The PDK used here is IHP SG13G2 with a modified .lib file: the timing, capacitance and power values were changed, while the .lef, .gds and wire RC files are unchanged. All results below are for the modified .lib, and differ from what the original PDK gives.

File: src/rtl/mod_updown_counter.sv
// Synchronous up/down modulo counter with prescaler, parallel load, terminal count, wrap pulse and sticky overflow.
// Define COUNTER_SATURATE_EN to hold q at the boundary instead of wrapping around.
module mod_updown_counter #(
  parameter int WIDTH    = 4,
  parameter int MODULUS  = 16,
  parameter int PRESCALE = 1
) (
  input  logic             clk,
  input  logic             reset,
  input  logic             en_i,
  input  logic             up_i,
  input  logic             load_i,
  input  logic [WIDTH-1:0] load_val_i,
  input  logic             ovf_clr_i,
  output logic [WIDTH-1:0] q_o,
  output logic             tc_o,
  output logic             wrap_o,
  output logic             ovf_o
);

  localparam int PW = (PRESCALE > 1) ? $clog2(PRESCALE) : 1;
  localparam logic [WIDTH-1:0] MAX_VAL    = WIDTH'(MODULUS - 1);
  localparam logic [PW-1:0]    PRESC_LAST = PW'(PRESCALE - 1);

  logic [WIDTH-1:0] count_q, count_d;
  logic [PW-1:0]    presc_q, presc_d;
  logic             wrap_q, wrap_d;
  logic             ovf_q, ovf_d;

  logic atMax, atZero, stepNow, boundaryStep;

  assign atMax        = (count_q == MAX_VAL);
  assign atZero       = (count_q == '0);
  assign stepNow      = en_i && (presc_q == PRESC_LAST);
  assign boundaryStep = stepNow && (up_i ? atMax : atZero);

  // Load takes priority over counting; a boundary step always raises wrap and ovf.
  always_comb begin
    count_d = count_q;
    presc_d = presc_q;
    wrap_d  = 1'b0;
    ovf_d   = ovf_q && !ovf_clr_i;
    if (load_i) begin
      count_d = (load_val_i > MAX_VAL) ? MAX_VAL : load_val_i;
      presc_d = '0;
    end else if (en_i) begin
      if (stepNow) begin
        presc_d = '0;
        if (boundaryStep) begin
          wrap_d = 1'b1;
          ovf_d  = 1'b1;
`ifdef COUNTER_SATURATE_EN
          count_d = count_q;
`else
          count_d = up_i ? '0 : MAX_VAL;
`endif
        end else begin
          count_d = up_i ? count_q + WIDTH'(1) : count_q - WIDTH'(1);
        end
      end else begin
        presc_d = presc_q + PW'(1);
      end
    end
  end

  always_ff @(posedge clk) begin
    if (!reset) begin
      count_q <= '0;
      presc_q <= '0;
      wrap_q  <= 1'b0;
      ovf_q   <= 1'b0;
    end else begin
      count_q <= count_d;
      presc_q <= presc_d;
      wrap_q  <= wrap_d;
      ovf_q   <= ovf_d;
    end
  end

  assign q_o    = count_q;
  assign tc_o   = up_i ? atMax : atZero;
  assign wrap_o = wrap_q;
  assign ovf_o  = ovf_q;

endmodule

File: config.mk
export PLATFORM = ihp-sg13g2
export DESIGN_NAME = mod_updown_counter
export DESIGN_NICKNAME = d
export VERILOG_FILES = /design/src/rtl/mod_updown_counter.sv
export SDC_FILE = /design/constraint.sdc
export NUM_CORES = 1
export LEC_CHECK = 0
export BUFFER_PORTS_ARGS = -buffer_cell sg13g2_buf_2
export CORE_AREA = 25 25 88 91
export CTS_BUF_LIST = sg13g2_buf_8
export DETAILED_ROUTE_END_ITERATION = 10
export DIE_AREA = 0 0 113 116
export GPL_TIMING_DRIVEN = 0
export LIB_FILES = /design/modified/sg13g2_stdcell_typ_1p20V_25C.lib
export PLACE_DENSITY = 0.46
export REMOVE_ABC_BUFFERS = 1
export SYNTH_ARGS = -nofsm -noshare
export SYNTH_HDL_FRONTEND = slang
export SYNTH_SLANG_ARGS = --single-unit
export TNS_END_PERCENT = 20
File: constraint.sdc
create_clock -name clk -period 1.39 [get_ports clk]
set_input_delay 0.0695 -clock clk [delete_from_list [all_inputs] [get_ports clk]]
set_output_delay 0.0695 -clock clk [all_outputs]
set_load 0.05 [all_outputs]
File: ihp-sg13g2_excerpts/config.mk
# From ihp-sg13g2/config.mk (excerpt)
# A value set with ?= is a default, which the design's own settings replace.
export DONT_USE_CELLS += \
sg13g2_lgcp_1 \
sg13g2_sighold \
sg13g2_slgcp_1 \
sg13g2_dfrbp_2
export MIN_ROUTING_LAYER    ?= Metal2
export MAX_ROUTING_LAYER    ?= Metal5
File: ihp-sg13g2_excerpts/tech.lef
# From ihp-sg13g2/lef/sg13g2_tech.lef (excerpt)
LAYER Metal2
  TYPE ROUTING ;
  DIRECTION VERTICAL ;
  PITCH 0.48 ;
  WIDTH 0.20 ;
END Metal2
LAYER Metal3
  TYPE ROUTING ;
  DIRECTION HORIZONTAL ;
  PITCH 0.42 ;
  WIDTH 0.20 ;
END Metal3
LAYER Metal4
  TYPE ROUTING ;
  DIRECTION VERTICAL ;
  PITCH 0.48 ;
  WIDTH 0.20 ;
END Metal4
LAYER Metal5
  TYPE ROUTING ;
  DIRECTION HORIZONTAL ;
  PITCH 0.42 ;
  WIDTH 0.20 ;
END Metal5
# From ihp-sg13g2/lef/sg13g2_stdcell.lef (excerpt)
SITE CoreSite
  CLASS CORE ;
  SIZE 0.48 BY 3.78 ;
END CoreSite
File: ihp-sg13g2_excerpts/setRC.tcl
# From ihp-sg13g2/setRC.tcl (excerpt)
# Resistance in kohm and capacitance in pF, per um of wire. Final timing uses extracted values instead.
set_layer_rc -layer Metal2 -resistance 2.53519E-03 -capacitance 1.69121E-04
set_layer_rc -layer Metal3 -resistance 1.54329E-03 -capacitance 1.82832E-04
set_layer_rc -layer Metal4 -resistance 6.31424E-04 -capacitance 1.66454E-04
set_layer_rc -layer Metal5 -resistance 6.84051E-04 -capacitance 8.57431E-05
set_wire_rc -signal -resistance 2.07259E-03 -capacitance 1.73072E-04
set_wire_rc -clock -resistance 2.48603E-03 -capacitance 1.44812E-04
File: ihp-sg13g2_excerpts/modified/cells.lib
/* Modified .lib (not the original IHP SG13G2 values) */
/* Excerpt of the modified library that the flow read. It holds, for a selection of cell families,
   the type with the most instances after synthesis of the first run. It also covers part of the
   worst setup path after layout of the first run. Some of that path's arcs have their delay table,
   with only the index points near the path's slews and loads. The other tables are samples, cut to
   their first index points. Other cells, attributes and tables are omitted. */
/* /design/modified/sg13g2_stdcell_typ_1p20V_25C.lib (modified) */
library (sg13g2_stdcell_typ_1p20V_25C) {
  delay_model : table_lookup;
  capacitive_load_unit (1,pf);
  leakage_power_unit : "1pW";
  time_unit : "1ns";
  voltage_unit : "1V";
  nom_voltage : 1.2;
  power_lut_template (POWER_7x7ds1) {
    variable_1 : input_transition_time;
    variable_2 : total_output_net_capacitance;
  }
  lu_table_template (TIMING_DELAY_7x7ds1) {
    variable_1 : input_net_transition;
    variable_2 : total_output_net_capacitance;
  }
  power_lut_template (passive_POWER_7x1ds1) {
    variable_1 : input_transition_time;
  }
  cell (sg13g2_a21oi_1) {
    area : 9.072;
    cell_leakage_power : 252.994;
    pin (Y) {
      direction : "output";
      function : "!((A1*A2)+B1)";
      timing () {
        related_pin : "A1";
        timing_sense : negative_unate;
        timing_type : combinational;
        cell_rise (TIMING_DELAY_7x7ds1) {
          index_1 ("0.0186, 0.0966");
          index_2 ("0.001, 0.0234, 0.039");
          values ( \
            "0.0492557, 0.187638, 0.282173", \
            "0.0762802, 0.22172, 0.3167" \
          );
        }
      }
      internal_power () {
        related_pin : "B1";
        rise_power (POWER_7x7ds1) {
          index_1 ("0.0186, 0.0966, 0.174");
          index_2 ("0.001, 0.0234, 0.039");
          values ( \
            "0.0020284, 0.00243311, 0.00239577", \
            "0.00197463, 0.00220801, 0.00225145", \
            "0.00211392, 0.00213877, 0.00219259" \
          );
        }
      }
    }
    pin (A1) {
      direction : "input";
      capacitance : 0.0036167;
      rise_capacitance : 0.0035831;
      fall_capacitance : 0.0036503;
    }
    pin (A2) {
      direction : "input";
      capacitance : 0.00365939;
      rise_capacitance : 0.00371498;
      fall_capacitance : 0.00360379;
    }
    pin (B1) {
      direction : "input";
      capacitance : 0.00345395;
      rise_capacitance : 0.00353856;
      fall_capacitance : 0.00336935;
    }
  }
  cell (sg13g2_and4_2) {
    area : 16.3296;
    cell_leakage_power : 354.79;
    pin (X) {
      direction : "output";
      function : "(A*B*C*D)";
      timing () {
        related_pin : "A";
        timing_sense : positive_unate;
        timing_type : combinational;
        cell_rise (TIMING_DELAY_7x7ds1) {
          index_1 ("0.0186, 0.0966");
          index_2 ("0.001, 0.0468, 0.078");
          values ( \
            "0.192065, 0.326399, 0.390163", \
            "0.235205, 0.369834, 0.434007" \
          );
        }
      }
    }
    pin (A) {
      direction : "input";
      capacitance : 0.00299082;
      rise_capacitance : 0.00297984;
      fall_capacitance : 0.00300182;
    }
    pin (B) {
      direction : "input";
      capacitance : 0.00314065;
      rise_capacitance : 0.00318997;
      fall_capacitance : 0.00309135;
    }
    pin (C) {
      direction : "input";
      capacitance : 0.00313789;
      rise_capacitance : 0.00319888;
      fall_capacitance : 0.00307691;
    }
    pin (D) {
      direction : "input";
      capacitance : 0.00314635;
      rise_capacitance : 0.00321919;
      fall_capacitance : 0.00307351;
    }
  }
  cell (sg13g2_dfrbpq_1) {
    area : 48.9888;
    cell_leakage_power : 969.98;
    pin (Q) {
      direction : "output";
      function : "IQ";
    }
    pin (CLK) {
      direction : "input";
      capacitance : 0.00379446;
      rise_capacitance : 0.00406801;
      fall_capacitance : 0.00347532;
      internal_power () {
        rise_power (passive_POWER_7x1ds1) {
          index_1 ("0.0186, 0.0966, 0.174");
          values ( \
            "0.0108259, 0.0104473, 0.0104732" \
          );
        }
      }
    }
    pin (D) {
      direction : "input";
      capacitance : 0.00194488;
      rise_capacitance : 0.00193106;
      fall_capacitance : 0.00195872;
    }
    pin (RESET_B) {
      direction : "input";
      capacitance : 0.00696872;
      rise_capacitance : 0.00698233;
      fall_capacitance : 0.00695738;
    }
    ff (IQ,IQN) {
      clear : "RESET_B'";
      clocked_on : "CLK";
      next_state : "D";
    }
  }
  cell (sg13g2_dfrbpq_2) {
    area : 50.8032;
    pin (Q) {
      direction : "output";
      function : "IQ";
      timing () {
        related_pin : "CLK";
        timing_sense : non_unate;
        timing_type : rising_edge;
        cell_fall (TIMING_DELAY_7x7ds1) {
          index_1 ("0.0186, 0.0966");
          index_2 ("0.001, 0.0468");
          values ( \
            "0.308573, 0.423963", \
            "0.37809, 0.493347" \
          );
        }
      }
    }
    pin (CLK) {
      direction : "input";
      capacitance : 0.00380731;
      rise_capacitance : 0.00408133;
      fall_capacitance : 0.00348762;
    }
    pin (D) {
      direction : "input";
      capacitance : 0.00194989;
      rise_capacitance : 0.00193626;
      fall_capacitance : 0.00196354;
    }
    pin (RESET_B) {
      direction : "input";
      capacitance : 0.00702909;
      rise_capacitance : 0.00704328;
      fall_capacitance : 0.00701726;
    }
    ff (IQ,IQN) {
      clear : "RESET_B'";
      clocked_on : "CLK";
      next_state : "D";
    }
  }
  cell (sg13g2_inv_2) {
    area : 7.2576;
    cell_leakage_power : 219.163;
    pin (Y) {
      direction : "output";
      function : "!(A)";
      timing () {
        related_pin : "A";
        timing_sense : negative_unate;
        timing_type : combinational;
        cell_rise (TIMING_DELAY_7x7ds1) {
          index_1 ("0.0186, 0.0966, 0.174");
          index_2 ("0.001, 0.0468");
          values ( \
            "0.0259286, 0.122238", \
            "0.0488121, 0.183738", \
            "0.0599234, 0.232152" \
          );
        }
      }
    }
    pin (A) {
      direction : "input";
      capacitance : 0.0068666;
      rise_capacitance : 0.00698944;
      fall_capacitance : 0.00674375;
    }
  }
  cell (sg13g2_mux2_2) {
    area : 19.9584;
    cell_leakage_power : 807.252;
    pin (X) {
      direction : "output";
      function : "(!S*A0)+(S*A1)";
      timing () {
        related_pin : "A0";
        timing_sense : positive_unate;
        timing_type : combinational;
        cell_rise (TIMING_DELAY_7x7ds1) {
          index_1 ("0.174, 0.3294");
          index_2 ("0.001, 0.0468");
          values ( \
            "0.165915, 0.251344", \
            "0.208638, 0.298164" \
          );
        }
      }
    }
    pin (A0) {
      direction : "input";
      capacitance : 0.00377003;
      rise_capacitance : 0.00382371;
      fall_capacitance : 0.00371634;
    }
    pin (A1) {
      direction : "input";
      capacitance : 0.00391037;
      rise_capacitance : 0.00396424;
      fall_capacitance : 0.0038565;
    }
    pin (S) {
      direction : "input";
      capacitance : 0.00685736;
      rise_capacitance : 0.0069205;
      fall_capacitance : 0.00679422;
    }
  }
  cell (sg13g2_nand2_1) {
    area : 7.2576;
    cell_leakage_power : 168.991;
    pin (Y) {
      direction : "output";
      function : "!(A*B)";
    }
    pin (A) {
      direction : "input";
      capacitance : 0.00314566;
      rise_capacitance : 0.00319113;
      fall_capacitance : 0.0031002;
    }
    pin (B) {
      direction : "input";
      capacitance : 0.00324615;
      rise_capacitance : 0.00337467;
      fall_capacitance : 0.00311762;
    }
  }
  cell (sg13g2_nand2_2) {
    area : 10.8864;
    pin (Y) {
      direction : "output";
      function : "!(A*B)";
      timing () {
        related_pin : "A";
        timing_sense : negative_unate;
        timing_type : combinational;
        cell_fall (TIMING_DELAY_7x7ds1) {
          index_1 ("0.0186, 0.0966");
          index_2 ("0.001, 0.0468");
          values ( \
            "0.0424713, 0.196585", \
            "0.0744562, 0.259924" \
          );
        }
      }
    }
    pin (A) {
      direction : "input";
      capacitance : 0.00609487;
      rise_capacitance : 0.0061958;
      fall_capacitance : 0.00599394;
    }
    pin (B) {
      direction : "input";
      capacitance : 0.00622731;
      rise_capacitance : 0.00648802;
      fall_capacitance : 0.00596661;
    }
  }
  cell (sg13g2_nor4_2) {
    area : 21.7728;
    cell_leakage_power : 399.07;
    pin (Y) {
      direction : "output";
      function : "!(A+B+C+D)";
      timing () {
        related_pin : "A";
        timing_sense : negative_unate;
        timing_type : combinational;
        cell_rise (TIMING_DELAY_7x7ds1) {
          index_1 ("0.0186, 0.0966");
          index_2 ("0.001, 0.0468, 0.078");
          values ( \
            "0.189047, 0.656394, 0.96984", \
            "0.232322, 0.700604, 1.01518" \
          );
        }
      }
    }
    pin (A) {
      direction : "input";
      capacitance : 0.00788967;
      rise_capacitance : 0.00779852;
      fall_capacitance : 0.0079808;
    }
    pin (B) {
      direction : "input";
      capacitance : 0.00783251;
      rise_capacitance : 0.00780874;
      fall_capacitance : 0.00785627;
    }
    pin (C) {
      direction : "input";
      capacitance : 0.00777072;
      rise_capacitance : 0.00780921;
      fall_capacitance : 0.00773224;
    }
    pin (D) {
      direction : "input";
      capacitance : 0.00758154;
      rise_capacitance : 0.00783459;
      fall_capacitance : 0.00732849;
    }
  }
  cell (sg13g2_o21ai_1) {
    area : 9.072;
    cell_leakage_power : 220.354;
    pin (Y) {
      direction : "output";
      function : "!((A1+A2)*B1)";
      timing () {
        related_pin : "A2";
        timing_sense : negative_unate;
        timing_type : combinational;
        cell_rise (TIMING_DELAY_7x7ds1) {
          index_1 ("0.0186, 0.0966");
          index_2 ("0.001, 0.0234");
          values ( \
            "0.0801228, 0.296419", \
            "0.120419, 0.345229" \
          );
        }
      }
      internal_power () {
        related_pin : "B1";
        rise_power (POWER_7x7ds1) {
          index_1 ("0.0186, 0.0966, 0.174");
          index_2 ("0.001, 0.0234");
          values ( \
            "0.00201958, 0.00263202", \
            "0.00183669, 0.00235055", \
            "0.00201351, 0.00217805" \
          );
        }
      }
    }
    pin (A1) {
      direction : "input";
      capacitance : 0.00401214;
      rise_capacitance : 0.00412237;
      fall_capacitance : 0.00390191;
    }
    pin (A2) {
      direction : "input";
      capacitance : 0.00397531;
      rise_capacitance : 0.00419777;
      fall_capacitance : 0.00375286;
    }
    pin (B1) {
      direction : "input";
      capacitance : 0.00381946;
      rise_capacitance : 0.00392655;
      fall_capacitance : 0.00371237;
    }
  }
  cell (sg13g2_or3_2) {
    area : 14.5152;
    cell_leakage_power : 446.409;
    pin (X) {
      direction : "output";
      function : "(A+B+C)";
      timing () {
        related_pin : "A";
        timing_sense : positive_unate;
        timing_type : combinational;
        cell_rise (TIMING_DELAY_7x7ds1) {
          index_1 ("0.0186, 0.0966");
          index_2 ("0.001, 0.0468, 0.078");
          values ( \
            "0.0819156, 0.162939, 0.211258", \
            "0.13007, 0.21187, 0.26005" \
          );
        }
      }
    }
    pin (A) {
      direction : "input";
      capacitance : 0.00276669;
      rise_capacitance : 0.00277556;
      fall_capacitance : 0.00275781;
    }
    pin (B) {
      direction : "input";
      capacitance : 0.00269805;
      rise_capacitance : 0.00273527;
      fall_capacitance : 0.00266082;
    }
    pin (C) {
      direction : "input";
      capacitance : 0.00256448;
      rise_capacitance : 0.00266965;
      fall_capacitance : 0.00245931;
    }
  }
  cell (sg13g2_tiehi) {
    area : 7.2576;
    cell_leakage_power : 118.455;
    pin (L_HI) {
      direction : "output";
      function : "1";
    }
  }
  cell (sg13g2_xnor2_1) {
    area : 14.5152;
    cell_leakage_power : 327.209;
    pin (Y) {
      direction : "output";
      function : "!(A^B)";
      timing () {
        related_pin : "A";
        timing_sense : non_unate;
        timing_type : combinational;
        cell_rise (TIMING_DELAY_7x7ds1) {
          index_1 ("0.0186, 0.0966, 0.174");
          index_2 ("0.001, 0.0234");
          values ( \
            "0.0750666, 0.257253", \
            "0.113074, 0.301645", \
            "0.136685, 0.339986" \
          );
        }
      }
    }
    pin (A) {
      direction : "input";
      capacitance : 0.00522826;
      rise_capacitance : 0.00525913;
      fall_capacitance : 0.0051974;
    }
    pin (B) {
      direction : "input";
      capacitance : 0.00473213;
      rise_capacitance : 0.00475194;
      fall_capacitance : 0.00471232;
    }
  }
}
(results with the modified .lib)
After elaboration in Yosys (flattened, before gate mapping)

Cells that the tools add are included.

Input bits: 10
Register bits: 7
Logic and storage cells: 35

$add $sub $neg: 3
Reductions and logical operators: 10
Bitwise operators: 4
Equal/unequal tests: 1
Multiplexer cells: 13

Operators with widths:

| cell                | count |
|---|---|
| $mux 4              | 6 |
| $mux 1              | 7 |
| $add 4x1->4 const B | 1 |
| $eq 4x4->1 const B  | 1 |
| $logic_not 4->1     | 1 |
| $not 1->1           | 4 |
| $reduce_bool 2->1   | 2 |
| $reduce_or 4->1     | 1 |
| $sub 4x1->4 const B | 1 |
| $logic_and 1x1->1   | 3 |
| $reduce_and 2->1    | 1 |
| $reduce_or 2->1     | 1 |
| $add 1x1->1 const B | 1 |
| $logic_not 1->1     | 1 |

Longest topological paths before layout

Gate-level depths: netlist of the first run.

Depth after elaboration: 7
Depth in mapped cells: 4
Mapped depth without buffers: 4

Worst setup path after synthesis of the first run

Ideal clock, no wire load.

Kind: register to register
From: register count_q[0] (netlist: q_o[0])
To: register wrap_q (netlist: wrap_o)
Path buffers: 0
Cell stages (with the launch flop): 5
Arrival time: 1.585 ns
Setup slack: -0.464 ns
Path through: dfrbpq_1 -> and4_2 -> mux2_2 -> inv_2 -> nor3_2

Word-level cells in the longest chain between the ends: 4

Ends and longest elaborated chain:

| item                                                 | RTL line | source |
|---|---|---|
| from (decl)                                          | 25       | `logic [WIDTH-1:0] count_q, count_d;` |
| from (signal assigned)                               | 73       | `count_q <= count_d;` |
| $eq 4x4->1 / $logic_not 4->1 (equally long branches) | 32, 33   |  |
| $mux 1 (*)                                           | -        |  |
| named net tc_o                                       | 16       | `output logic tc_o,` |
| $logic_and 1x1->1 (*)                                | 35       | `assign boundaryStep = stepNow && (up_i ? atMax : atZero);` |
| $mux 1 (*)                                           | 49       | `if (boundaryStep) begin` |
| to (signal assigned)                                 | 75       | `wrap_q <= wrap_d;` |
| to (decl)                                            | 27       | `logic wrap_q, wrap_d;` |

The timed path passes the listed nets; every way through them passes the cells marked *.
A chain may end at the register's enable or synchronous reset.

Worst setup path after layout of the first run

From: register count_q[2] (netlist: q_o[2])
To: register ovf_q (netlist: ovf_o)

Word-level cells in the longest chain between the ends: 7

Ends and longest elaborated chain:

| item                                                 | RTL line | source |
|---|---|---|
| $eq 4x4->1 / $logic_not 4->1 (equally long branches) | 32, 33   |  |
| $mux 1 (*)                                           | 35       |  |
| $logic_and 1x1->1 (*)                                | 35       |  |
| $mux 1 (*)                                           | 49       |  |
| $mux 1 (*)                                           | 47       | `if (stepNow) begin` |
| $mux 1 (*)                                           | 46       | `end else if (en_i) begin` |
| $mux 1 (*)                                           | 43       | `if (load_i) begin` |
| to (signal assigned)                                 | 76       | `ovf_q <= ovf_d;` |
| to (decl)                                            | 28       | `logic ovf_q, ovf_d;` |

Mark *: on every way between the ends. The rest lies on a longest branch, timed or not.

Cells and area after synthesis of the first run, for the excerpt's cell types

Instances and area:

| cell             | count | area (sq um) |
|---|---|---|
| dfrbpq_1         | 7     | 342.9 |
| a21oi_1          | 5     | 45.4 |
| o21ai_1          | 5     | 45.4 |
| xnor2_1          | 2     | 29.0 |
| inv_2            | 2     | 14.5 |
| nand2_1          | 2     | 14.5 |
| nor4_2           | 1     | 21.8 |
| mux2_2           | 1     | 20.0 |
| and4_2           | 1     | 16.3 |
| or3_2            | 1     | 14.5 |
| nand2_2          | 1     | 10.9 |
| tiehi            | 1     | 7.3 |
| other types (12) | 14    | 156.0 |
| total            | 43    | 738.5 |

Slew, load and delay along the final worst setup path of the first run

Loads are pin plus wire capacitance. Wire resistance can move a delay away from a plain table lookup.

Kind: register to register
Clock arrival at the launching flip-flop: 0.1924 ns

Arcs:

| cell     | pins     | edge in and out | wire delay to the input (ns) | slew at the input (ns) | load (pF) | cell delay (ns) | output arrival (ns) |
|---|---|---|---|---|---|---|---|
| dfrbpq_2 | CLK -> Q | rise -> fall    | 0.0000                       | 0.0394                 | 0.0179    | 0.3695          | 0.5619 |
| nor4_2   | A -> Y   | fall -> rise    | 0.0001                       | 0.0741                 | 0.0105    | 0.3171          | 0.8791 |
| mux2_2   | A0 -> X  | rise -> rise    | 0.0001                       | 0.2535                 | 0.0252    | 0.2339          | 1.1131 |
| nand2_2  | A -> Y   | rise -> fall    | 0.0003                       | 0.0769                 | 0.0052    | 0.0827          | 1.1962 |
| o21ai_1  | A2 -> Y  | fall -> rise    | 0.0000                       | 0.0603                 | 0.0032    | 0.1234          | 1.3196 |

Arrival time: 1.3196 ns
Data required time: 1.3155 ns
Setup slack: -0.0042 ns

(results with the modified .lib)
==> flow_metrics.env, run 1 <==
export IMPL_outcome="finished with violations"
export IMPL_violations="setup timing"
export IMPL_swShare_pct=20.2
export IMPL_path_cells="nor4_2 > mux2_2 > nand2_2 > o21ai_1"
export IMPL_worst_slew_pin_slew_ns=0.253
export IMPL_grt_pass1_wl_um=2510
export IMPL_muxShareOfSynthArea_pct=2.70
export IMPL_yosysWarnings=1
export IMPL_synth_compound_area_share_pct=14.0
export IMPL_clock_latency_ns=0.19
export IMPL_gp_congestion=0.464
export IMPL_comb_power_share_pct=15.4
export IMPL_cts_buffers=3
export IMPL_area_growth_pct=45.0
export IMPL_powerDensity_nw_per_um2=602
export IMPL_seq_area_frac_synth_pct=46.4
export IMPL_detail_route_iter0_violations=14
export IMPL_drc=0
export IMPL_setup_worst_path_end_class="flip-flop"
export IMPL_leakagePower_nw=375
export IMPL_ir_drop_uv=3760
export IMPL_vias=349
export IMPL_synth_comb_area_leader="simple AND/OR/NAND/NOR gates"
export IMPL_grt_pass1_vias=385
export IMPL_synth_area_um2=738
export IMPL_cts_tree="done"
export IMPL_crit_required_ns=1.32
export IMPL_ios=17
export IMPL_startpoint_type="flip-flop"
export IMPL_dp_hpwl_um=1320
export IMPL_clockRootBuffer="buf_8"
export IMPL_initial_utilization_pct=18.4
export IMPL_cp_max_fo=4
export IMPL_n_fill_cell=295
export IMPL_antenna_found_initial=0
export IMPL_htree_levels=1
export IMPL_holdCritPathClass="primary input to flip-flop"
export IMPL_yosysTopAreaCell="dfrbpq_1"
export IMPL_drive_above_1_share_pct=45.3
export IMPL_hold_viol=0
export IMPL_vias_per_cell=4.65
export IMPL_die_area_um2=13100
export IMPL_wirelength_um=1660
export IMPL_rsz0062_at_grt="yes"
export IMPL_grt_start_max_net_pins=7
export IMPL_synth_xor_area_share_pct=7.86
export IMPL_finClkSkew_ns=0.00197
export IMPL_hold_ws_ns=0.144
export IMPL_holdBufCountCts=0
export IMPL_synthTopCellsByCount="dfrbpq_1, a21oi_1, o21ai_1"
export IMPL_sequentialPowerShare_pct=44.4
export IMPL_drv_slew=0
export IMPL_slew_headroom_pct=89.9
export IMPL_syn_area_per_cell_um2=17.2
export IMPL_crit_slowest_cell="dfrbpq_2"
export IMPL_criticalPathCategory="flip-flop to flip-flop"
export IMPL_synth_top_area_share_pct=46.4
export IMPL_synthCells=43
export IMPL_p_int_uw=514
export IMPL_die_x_um=113
export IMPL_clockPowerShare_pct=40.2
export IMPL_track_usage_pct=1.89
export IMPL_fmaxAchievable_mhz=717
export IMPL_postRouteAntennaNets=0
export IMPL_layout_setup_ws_ns=-0.00417
export IMPL_clk_pin_slew_ns=0.04
export IMPL_num_tap_cells=0
export IMPL_synth_most_common_cell="dfrbpq_1"
export IMPL_synth_seq_cells=7
export IMPL_ys_flop_type="dfrbpq_1"
export IMPL_portBuffers=16
export IMPL_synth_area_leaders="dfrbpq_1, a21oi_1, o21ai_1"
export IMPL_maxCapViolations=0
export IMPL_core_area_um2=4010
export IMPL_finalSetupTns_ns=-0.00417
export IMPL_p_switching_uw=130
export IMPL_max_stage_delay_ns=0.37
export IMPL_yosys_area_share_simple_pct=24.6
export IMPL_antenna_cells=0
export IMPL_crit_arrival_ns=1.32
export IMPL_fin_crit_sh_pct=100
export IMPL_num_nets_final=86
export IMPL_min_period_ns=1.39
export IMPL_wl_per_cell_um=22.1
export IMPL_clockBufferDepth=2
export IMPL_die_h_um=116
export IMPL_drv_fanout=0
export IMPL_setup_viol=1
export IMPL_rows=17
export IMPL_dr_pass1_iters=2
export IMPL_cts_sinks=7
export IMPL_grt_ovfl_total=0
export IMPL_ys_types=24
[worst max-delay path, delay by kind of cell (launching register included)]
| family | cells | cell delay (ns) |
|---|---|---|
| AOI/OAI and AO/OA | 1 | 0.12 |
| DFF | 1 | 0.37 |
| muxes | 1 | 0.23 |
| and+or+nand+nor | 2 | 0.40 |
[metal layers]
layer   vias to the layer above  wire length (um)  track usage (%)
Metal2                      138              1160             5.94
Metal1                      211                 -                -
Metal4                        0                 0                0
Metal5                        -                 0                0
Metal3                        0               500             2.04
[layout make-up]
type	count	area [um2]	area share, %
multi-input combinational	31	363	33.9
sequential	7	350	32.7
timing repair buffer	22	205	19.2
clock buffer	3	70.8	6.61
tie	7	50.8	4.75
inverter	4	25.4	2.37
clock inverter	1	5.44	0.508
[registers in the layout, summed over array words and instances, names as in the netlist]
signal,cells
q_o,4
ovf_o,1
presc_q,1
wrap_o,1
[power groups by stage]
stage               clock network, mW  registers [mW]  logic [mW]
floorplan                           0           0.306      0.0399
global placement                    0           0.290      0.0856
detailed placement                  0           0.290      0.0859
CTS                             0.265           0.286      0.0989
global route                    0.274           0.287       0.108
finish                          0.259           0.286      0.0990
[per-stage QoR]
step           instance area (um2)  utilization, %  cells  power, mW  worst slack [ns]
6_report                      1070            26.7     75      0.644          -0.00417
5_1_grt                       1070            26.7     75      0.669            -0.123
4_1_cts                       1060            26.4     74      0.650           -0.0260
3_5_place_dp                   927            23.1     65      0.376            -0.130
3_3_place_gp                   927            23.1     65      0.376            -0.111
2_1_floorplan                  782               -     49      0.346            -0.464
[kinds of logic (layout without fill, tap and decap cells)]
group / count (synthesis) / in the layout
AO/OA/AOI/OAI: 11 / 11
buffers and inverters: 4 / 30
other: 1 / 7
XOR/XNOR: 4 / 4
AND/OR/NAND/NOR: 15 / 15
multiplexers: 1 / 1
flip-flops: 7 / 7
[worst paths after layout]
check,start,slack [ns],depth (start not counted),end
hold / removal,en_i,0.14,2,presc_q$_SDFFE_PP0P_
hold reg to reg,ovf_o$_SDFF_PN0_,0.56,2,ovf_o$_SDFF_PN0_
setup reg to reg,q_o[2]$_SDFFE_PN0P_,-0.004,4,ovf_o$_SDFF_PN0_
setup / recovery,q_o[2]$_SDFFE_PN0P_,-0.004,4,ovf_o$_SDFF_PN0_
[cell usage in the layout, fill, tap and decap left out]
| cell type | netlist | final |
|---|---|---|
| nor2b_2 | 1 | 1 |
| nor3_1 | 1 | 1 |
| nand3_1 | 1 | 1 |
| mux2_2 | 1 | 1 |
| xor2_1 | 2 | 2 |
| dfrbpq_2 | 0 | 4 |
| buf_1 | 0 | 5 |
| tiehi | 1 | 7 |
| nand3b_1 | 1 | 1 |
| and4_2 | 1 | 1 |
| nor2_1 | 1 | 1 |
| nand2b_2 | 1 | 1 |
| o21ai_1 | 5 | 5 |
| or3_1 | 1 | 1 |
| or3_2 | 1 | 1 |
| inv_1 | 2 | 3 |
| dfrbpq_1 | 7 | 3 |
| nor3_2 | 1 | 1 |
| and2_1 | 1 | 1 |
| a21oi_1 | 5 | 5 |
| xnor2_1 | 2 | 2 |
| inv_2 | 2 | 2 |
| nand2_1 | 2 | 2 |
| buf_2 | 0 | 16 |
| a21o_1 | 1 | 1 |
| nand2_2 | 1 | 1 |
| nor4_2 | 1 | 1 |
| buf_8 | 0 | 4 |
[what timing repair did]
item / 4_1_cts / 5_1_grt
endpoints found under the setup margin: 4 / 7
resized for setup: 5 / 2
pin swaps: 2 / 1
setup buffers: 5 / 1
Note: power is estimated with default switching activity, not from simulation.
==> inputs of run 2 (changes only) <==
==> constraint.sdc (replaced) <==
create_clock -name clk -period 1.39 [get_ports clk]
set_input_delay 0.0695 -clock clk [delete_from_list [all_inputs] [get_ports clk]]
set_output_delay 0.0695 -clock clk [all_outputs]
set_load 0.005 [all_outputs]
(results with the modified .lib)
==> run 2 against run 1 <==
The run now ends clean. Clock skew barely moved. Global-route usage about the same. Setup slack improved by 0.0089 ns. Die area unchanged. Cell area down 1.4%. Critical path depth stayed put. Combinational power is 26% lower. Register-to-register slack barely moved. Critical endpoint unchanged. Count of clock-buffer cells in the layout unchanged. Flip-flop and latch count did not move. Clock power is essentially flat.
==> flow_metrics.env, run 2 (synthesized netlist as in run 1, its figures left out) <==
export IMPL_outcome="finished clean"
export IMPL_layoutNonFillerInstCount=75
export IMPL_drive_above_1_share_pct=45.3
export IMPL_die_h_um=116
export IMPL_startpoint_type="flip-flop"
export IMPL_cp_max_fo=4
export IMPL_hold_viol=0
export IMPL_clockPowerShare_pct=41.9
export IMPL_cts_buffers=3
export IMPL_core_area_um2=4010
export IMPL_clock_latency_ns=0.19
export IMPL_p_int_uw=509
export IMPL_setup_viol=0
export IMPL_criticalPathCategory="flip-flop to flip-flop"
export IMPL_drc=0
export IMPL_grt_ovfl_total=0
export IMPL_min_path_cells=2
export IMPL_multi_input_area_um2=363
export IMPL_portBuffers=16
export IMPL_placed_cells=65
export IMPL_n_fill_cell=295
export IMPL_rsz0062_at_grt="yes"
export IMPL_r2r_start="q_o[2]$_SDFFE_PN0P_"
export IMPL_dp_hpwl_um=1320
export IMPL_utilization_pct=26.3
export IMPL_r2r_end="ovf_o$_SDFF_PN0_"
export IMPL_grt_pass1_wl_um=2500
export IMPL_die_x_um=113
export IMPL_crit_required_ns=1.32
export IMPL_setup_worst_path_end_class="flip-flop"
export IMPL_holdBufCountCts=0
export IMPL_wl_per_cell_um=22.1
export IMPL_r2r_slack_ns=0.005
export IMPL_cts_tree="done"
export IMPL_postRouteAntennaNets=0
export IMPL_num_nets_final=86
export IMPL_ir_drop_uv=3750
export IMPL_grt_pass1_vias=370
export IMPL_p_switching_uw=109
export IMPL_clk_pin_slew_ns=0.04
export IMPL_initial_utilization_pct=18.4
export IMPL_drv_fanout=0
export IMPL_cts_sinks=7
export IMPL_num_tap_cells=0
export IMPL_holdCritPathClass="primary input to flip-flop"
export IMPL_min_period_ns=1.39
export IMPL_ios=17
export IMPL_grt_start_max_net_pins=7
export IMPL_powerDensity_nw_per_um2=585
export IMPL_holdCritStartpoint="en_i"
export IMPL_swShare_pct=17.6
export IMPL_antenna_cells=0
export IMPL_crit_arrival_ns=1.31
export IMPL_vias=343
export IMPL_fin_crit_sh_pct=99.7
export IMPL_sequentialPowerShare_pct=46.4
export IMPL_leakagePower_nw=376
export IMPL_vias_per_cell=4.57
export IMPL_worst_slew_pin_slew_ns=0.260
export IMPL_hold_end="presc_q$_SDFFE_PP0P_"
export IMPL_slew_headroom_pct=89.6
export IMPL_comb_power_share_pct=11.8
export IMPL_wirelength_um=1660
export IMPL_rows=17
export IMPL_finClkSkew_ns=0.00168
export IMPL_clockBufferDepth=2
export IMPL_largest_register_ff_count=4
export IMPL_layout_common_cells="buf_2, tiehi, o21ai_1, a21oi_1, buf_1"
export IMPL_htree_levels=1
export IMPL_fmaxAchievable_mhz=722
export IMPL_worstRegToRegCells=4
export IMPL_drv_slew=0
export IMPL_track_usage_pct=1.89
export IMPL_maxCapViolations=0
export IMPL_die_area_um2=13100
export IMPL_finalSetupTns_ns=0
export IMPL_mostFrequentLayoutCell="buf_2"
export IMPL_antenna_found_initial=0
export IMPL_detail_route_iter0_violations=11
export IMPL_clockRootBuffer="buf_8"
export IMPL_dr_pass1_iters=2
export IMPL_seq_area_um2=350
export IMPL_gp_congestion=0.464
export IMPL_area_growth_pct=43.0
run 2: what timing repair did:
| item | 4_1_cts | 5_1_grt |
|---|---|---|
| resized for setup | 3 | 1 |
| hold endpoints to repair | 0 | 0 |
| setup buffers | 5 | 1 |
| pin swaps | 1 | 1 |
| setup endpoints to repair | 4 | 7 |
run 2: power groups by stage:
stage	clock network [mW]	logic, mW	registers [mW]
3_5_place_dp	0	0.0650	0.290
3_3_place_gp	0	0.0648	0.290
5_1_grt	0.274	0.0821	0.288
2_1_floorplan	0	0.0352	0.289
6_report	0.259	0.0729	0.287
4_1_cts	0.265	0.0736	0.286
run 2: how the worst max path moves through the flow:
| stage | end | slack (ns) | from | depth (start not counted) |
|---|---|---|---|---|
| 2_1_floorplan | wrap_o$_SDFF_PP0_ | -0.03 | q_o[0]$_SDFFE_PN0P_ | 4 |
| 3_3_place_gp | ovf_o$_SDFF_PN0_ | -0.11 | q_o[0]$_SDFFE_PN0P_ | 4 |
| 3_5_place_dp | ovf_o$_SDFF_PN0_ | -0.13 | q_o[0]$_SDFFE_PN0P_ | 4 |
| 4_1_cts | ovf_o$_SDFF_PN0_ | -0.01 | q_o[2]$_SDFFE_PN0P_ | 4 |
| 5_1_grt | ovf_o$_SDFF_PN0_ | -0.11 | q_o[2]$_SDFFE_PN0P_ | 4 |
| 6_report | ovf_o$_SDFF_PN0_ | 0.005 | q_o[2]$_SDFFE_PN0P_ | 4 |
run 2: critical path, cell delays in order, from the launching register on:
cell,delay (ns)
dfrbpq_2,0.37
nor4_2,0.32
mux2_2,0.23
nand2_2,0.08
o21ai_1,0.12
run 2: area by class of cell:
| type | instances | share of cell area [%] |
|---|---|---|
| multi-input cells | 31 | 34.4 |
| inverters | 4 | 2.41 |
| clock inverters | 1 | 0.515 |
| flip-flops and latches | 7 | 33.2 |
| tie cells | 7 | 4.81 |
| clock buffers | 3 | 6.70 |
| repair buffers | 22 | 18.0 |
run 2: metrics by stage:
stage	total power [mW]	hold slack, ns	instance area [um2]	worst slack, ns
global placement	0.355	0.346	927	-0.111
global route	0.643	0.157	1060	-0.115
CTS	0.625	0.141	1050	-0.0114
detailed placement	0.355	0.349	927	-0.130
finish	0.618	0.144	1060	0.00474
floorplan	0.325	0.183	782	-0.0265
run 2: routing by layer:
layer / vias up / wire (um) / global-route usage (%)
Metal5: - / 0 / 0
Metal4: 0 / 0 / 0
Metal3: 0 / 488 / 1.99
Metal2: 133 / 1170 / 5.98
Metal1: 210 / - / -
==> inputs of run 3 (changes only) <==
--- a/config.mk
+++ b/config.mk
@@ -8,12 +8,15 @@
 export BUFFER_PORTS_ARGS = -buffer_cell sg13g2_buf_2
 export CORE_AREA = 25 25 88 91
 export CTS_BUF_LIST = sg13g2_buf_8
+export CTS_CLUSTER_SIZE = 7
 export DETAILED_ROUTE_END_ITERATION = 10
 export DIE_AREA = 0 0 113 116
 export GPL_TIMING_DRIVEN = 0
 export LIB_FILES = /design/modified/sg13g2_stdcell_typ_1p20V_25C.lib
 export PLACE_DENSITY = 0.46
 export REMOVE_ABC_BUFFERS = 1
+export SETUP_SLACK_MARGIN = 0.1
+export SLEW_MARGIN = 20
 export SYNTH_ARGS = -nofsm -noshare
 export SYNTH_HDL_FRONTEND = slang
 export SYNTH_SLANG_ARGS = --single-unit
(results with the modified .lib)
==> run 3 against run 2 <==
Largest cell class unchanged. First-iteration DRC count up 91%. Critical path type unchanged. Clock power about the same. Highest routed layer unchanged. Largest power group unchanged. Sequential power about the same.
==> flow_metrics.env, run 3 (synthesized netlist as in run 1, its figures left out) <==
export IMPL_max_stage_delay_ns=0.37
export IMPL_cts_sinks=7
export IMPL_dpl_instance_area_um2=927
export IMPL_drv_slew=0
export IMPL_crit_slowest_cell="dfrbpq_2"
export IMPL_pre_cts_ws_ns=-0.130
export IMPL_ios=17
export IMPL_criticalPathCategory="flip-flop to flip-flop"
export IMPL_num_nets_final=85
export IMPL_antenna_found_initial=0
export IMPL_htree_levels=1
export IMPL_layout_common_cells="buf_2, tiehi, o21ai_1"
export IMPL_die_area_um2=13100
export IMPL_postRouteAntennaNets=0
export IMPL_wl_metal4_um=0
export IMPL_slew_headroom_pct=89.8
export IMPL_drc=0
export IMPL_rsz0062_at_grt="yes"
export IMPL_grt_pass1_wl_um=2520
export IMPL_finClkSkew_ns=0.00176
export IMPL_setup_worst_path_end_class="flip-flop"
export IMPL_cts_tree="done"
export IMPL_fin_crit_sh_pct=99.4
export IMPL_dp_hpwl_um=1320
export IMPL_hold_ws_ns=0.144
export IMPL_area_growth_pct=45.2
export IMPL_worst_slew_pin_slew_ns=0.256
export IMPL_grt_pass1_vias=374
export IMPL_wl_per_cell_um=22.3
export IMPL_rows=17
export IMPL_leakagePower_nw=373
export IMPL_antenna_cells=0
export IMPL_placed_cells=65
export IMPL_layout_setup_ws_ns=0.00766
export IMPL_ir_drop_uv=3760
export IMPL_clock_latency_ns=0.19
export IMPL_min_period_ns=1.38
export IMPL_holdBufCountCts=0
export IMPL_p_int_uw=512
export IMPL_n_fill_cell=295
export IMPL_layoutNonFillerInstCount=74
export IMPL_cp_max_fo=4
export IMPL_clk_pin_slew_ns=0.04
export IMPL_vias_per_cell=4.61
export IMPL_vias=341
export IMPL_grt_ovfl_total=0
export IMPL_cts_buffers=3
export IMPL_initial_utilization_pct=18.4
export IMPL_sequentialPowerShare_pct=46.1
export IMPL_comb_power_share_pct=12.4
export IMPL_path_cells="nor4_2 > mux2_2 > nand2_2 > o21ai_1"
export IMPL_p_switching_uw=110
export IMPL_die_x_um=113
export IMPL_track_usage_pct=1.89
export IMPL_clockRootBuffer="buf_8"
export IMPL_largest_register_ff_count=4
export IMPL_startpoint_type="flip-flop"
export IMPL_num_tap_cells=0
export IMPL_grt_start_max_net_pins=7
export IMPL_hold_viol=0
export IMPL_wirelength_um=1650
export IMPL_wl_metal2_um=1160
export IMPL_clockPowerShare_pct=41.6
export IMPL_powerDensity_nw_per_um2=581
export IMPL_finalSetupTns_ns=0
export IMPL_wl_metal3_um=487
export IMPL_setup_viol=0
export IMPL_die_h_um=116
export IMPL_crit_arrival_ns=1.31
export IMPL_gp_congestion=0.464
export IMPL_core_area_um2=4010
export IMPL_detail_route_iter0_violations=21
export IMPL_swShare_pct=17.7
export IMPL_maxCapViolations=0
export IMPL_mostFrequentLayoutCell="buf_2"
export IMPL_fmaxAchievable_mhz=723
export IMPL_stdcell_area_um2=1070
export IMPL_drive_above_1_share_pct=48.6
export IMPL_outcome="finished clean"
export IMPL_dr_pass1_iters=2
export IMPL_crit_required_ns=1.32
export IMPL_holdCritPathClass="primary input to flip-flop"
export IMPL_portBuffers=16
export IMPL_clockBufferDepth=2
export IMPL_drv_fanout=0
-- run 3: changes by cell type in the layout (fill, tap and decap cells not counted), sizes merged --
cell  change
buf       -1
-- run 3: through the flow --
| stage | power [mW] | utilization, % |
|---|---|---|
| final | 0.623 | 26.7 |
| after global placement | 0.355 | 23.1 |
| after global routing | 0.648 | 26.7 |
| after CTS | 0.630 | 26.7 |
| after detailed placement | 0.355 | 23.1 |
| after floorplan | 0.325 | - |
-- run 3: area by class of cell --
cell class                 instances  area [um2]  area share (%)
multi-input combinational         31         372            34.7
inverter                           4        25.4            2.37
sequential                         7         350            32.7
clock inverter                     1        5.44           0.508
timing repair buffer              21         198            18.4
tie                                7        50.8            4.74
clock buffer                       3        70.8            6.60
-- run 3: worst max-delay path, delay by kind of cell (launching register included) --
family | cells | cell delay [ns]
AND/OR/NAND/NOR | 2 | 0.40
multiplexers | 1 | 0.23
AO/OA/AOI/OAI | 1 | 0.12
flip-flops | 1 | 0.37
-- run 3: power by group through the flow --
stage / registers, mW / clock network [mW] / logic, mW
after floorplan: 0.289 / 0 / 0.0352
after detailed placement: 0.290 / 0 / 0.0650
after global routing: 0.288 / 0.274 / 0.0862
final: 0.287 / 0.259 / 0.0771
after global placement: 0.290 / 0 / 0.0648
after CTS: 0.287 / 0.265 / 0.0777
-- run 3: worst paths after layout --
path                       startpoint                    to  slack [ns]  cells after the start
setup / recovery  q_o[2]$_SDFFE_PN0P_      ovf_o$_SDFF_PN0_       0.008                      4
hold / removal                   en_i  presc_q$_SDFFE_PP0P_        0.14                      2
setup reg to reg  q_o[2]$_SDFFE_PN0P_      ovf_o$_SDFF_PN0_       0.008                      4
hold reg to reg      ovf_o$_SDFF_PN0_      ovf_o$_SDFF_PN0_        0.56                      2
-- run 3: per-layer routing --
| layer | vias to the layer above | track usage, % | share of wire [%] |
|---|---|---|---|
| Metal1 | 208 | - | - |
| Metal2 | 133 | 5.98 | 70 |
| Metal3 | 0 | 2.02 | 29 |
| Metal4 | 0 | 0 | 0 |
| Metal5 | - | 0 | 0 |
-- run 3: timing repair --
item,CTS,global route
gates resized for setup,6,1
setup buffers,5,0
pin swaps,6,1
setup endpoints to repair,7,7
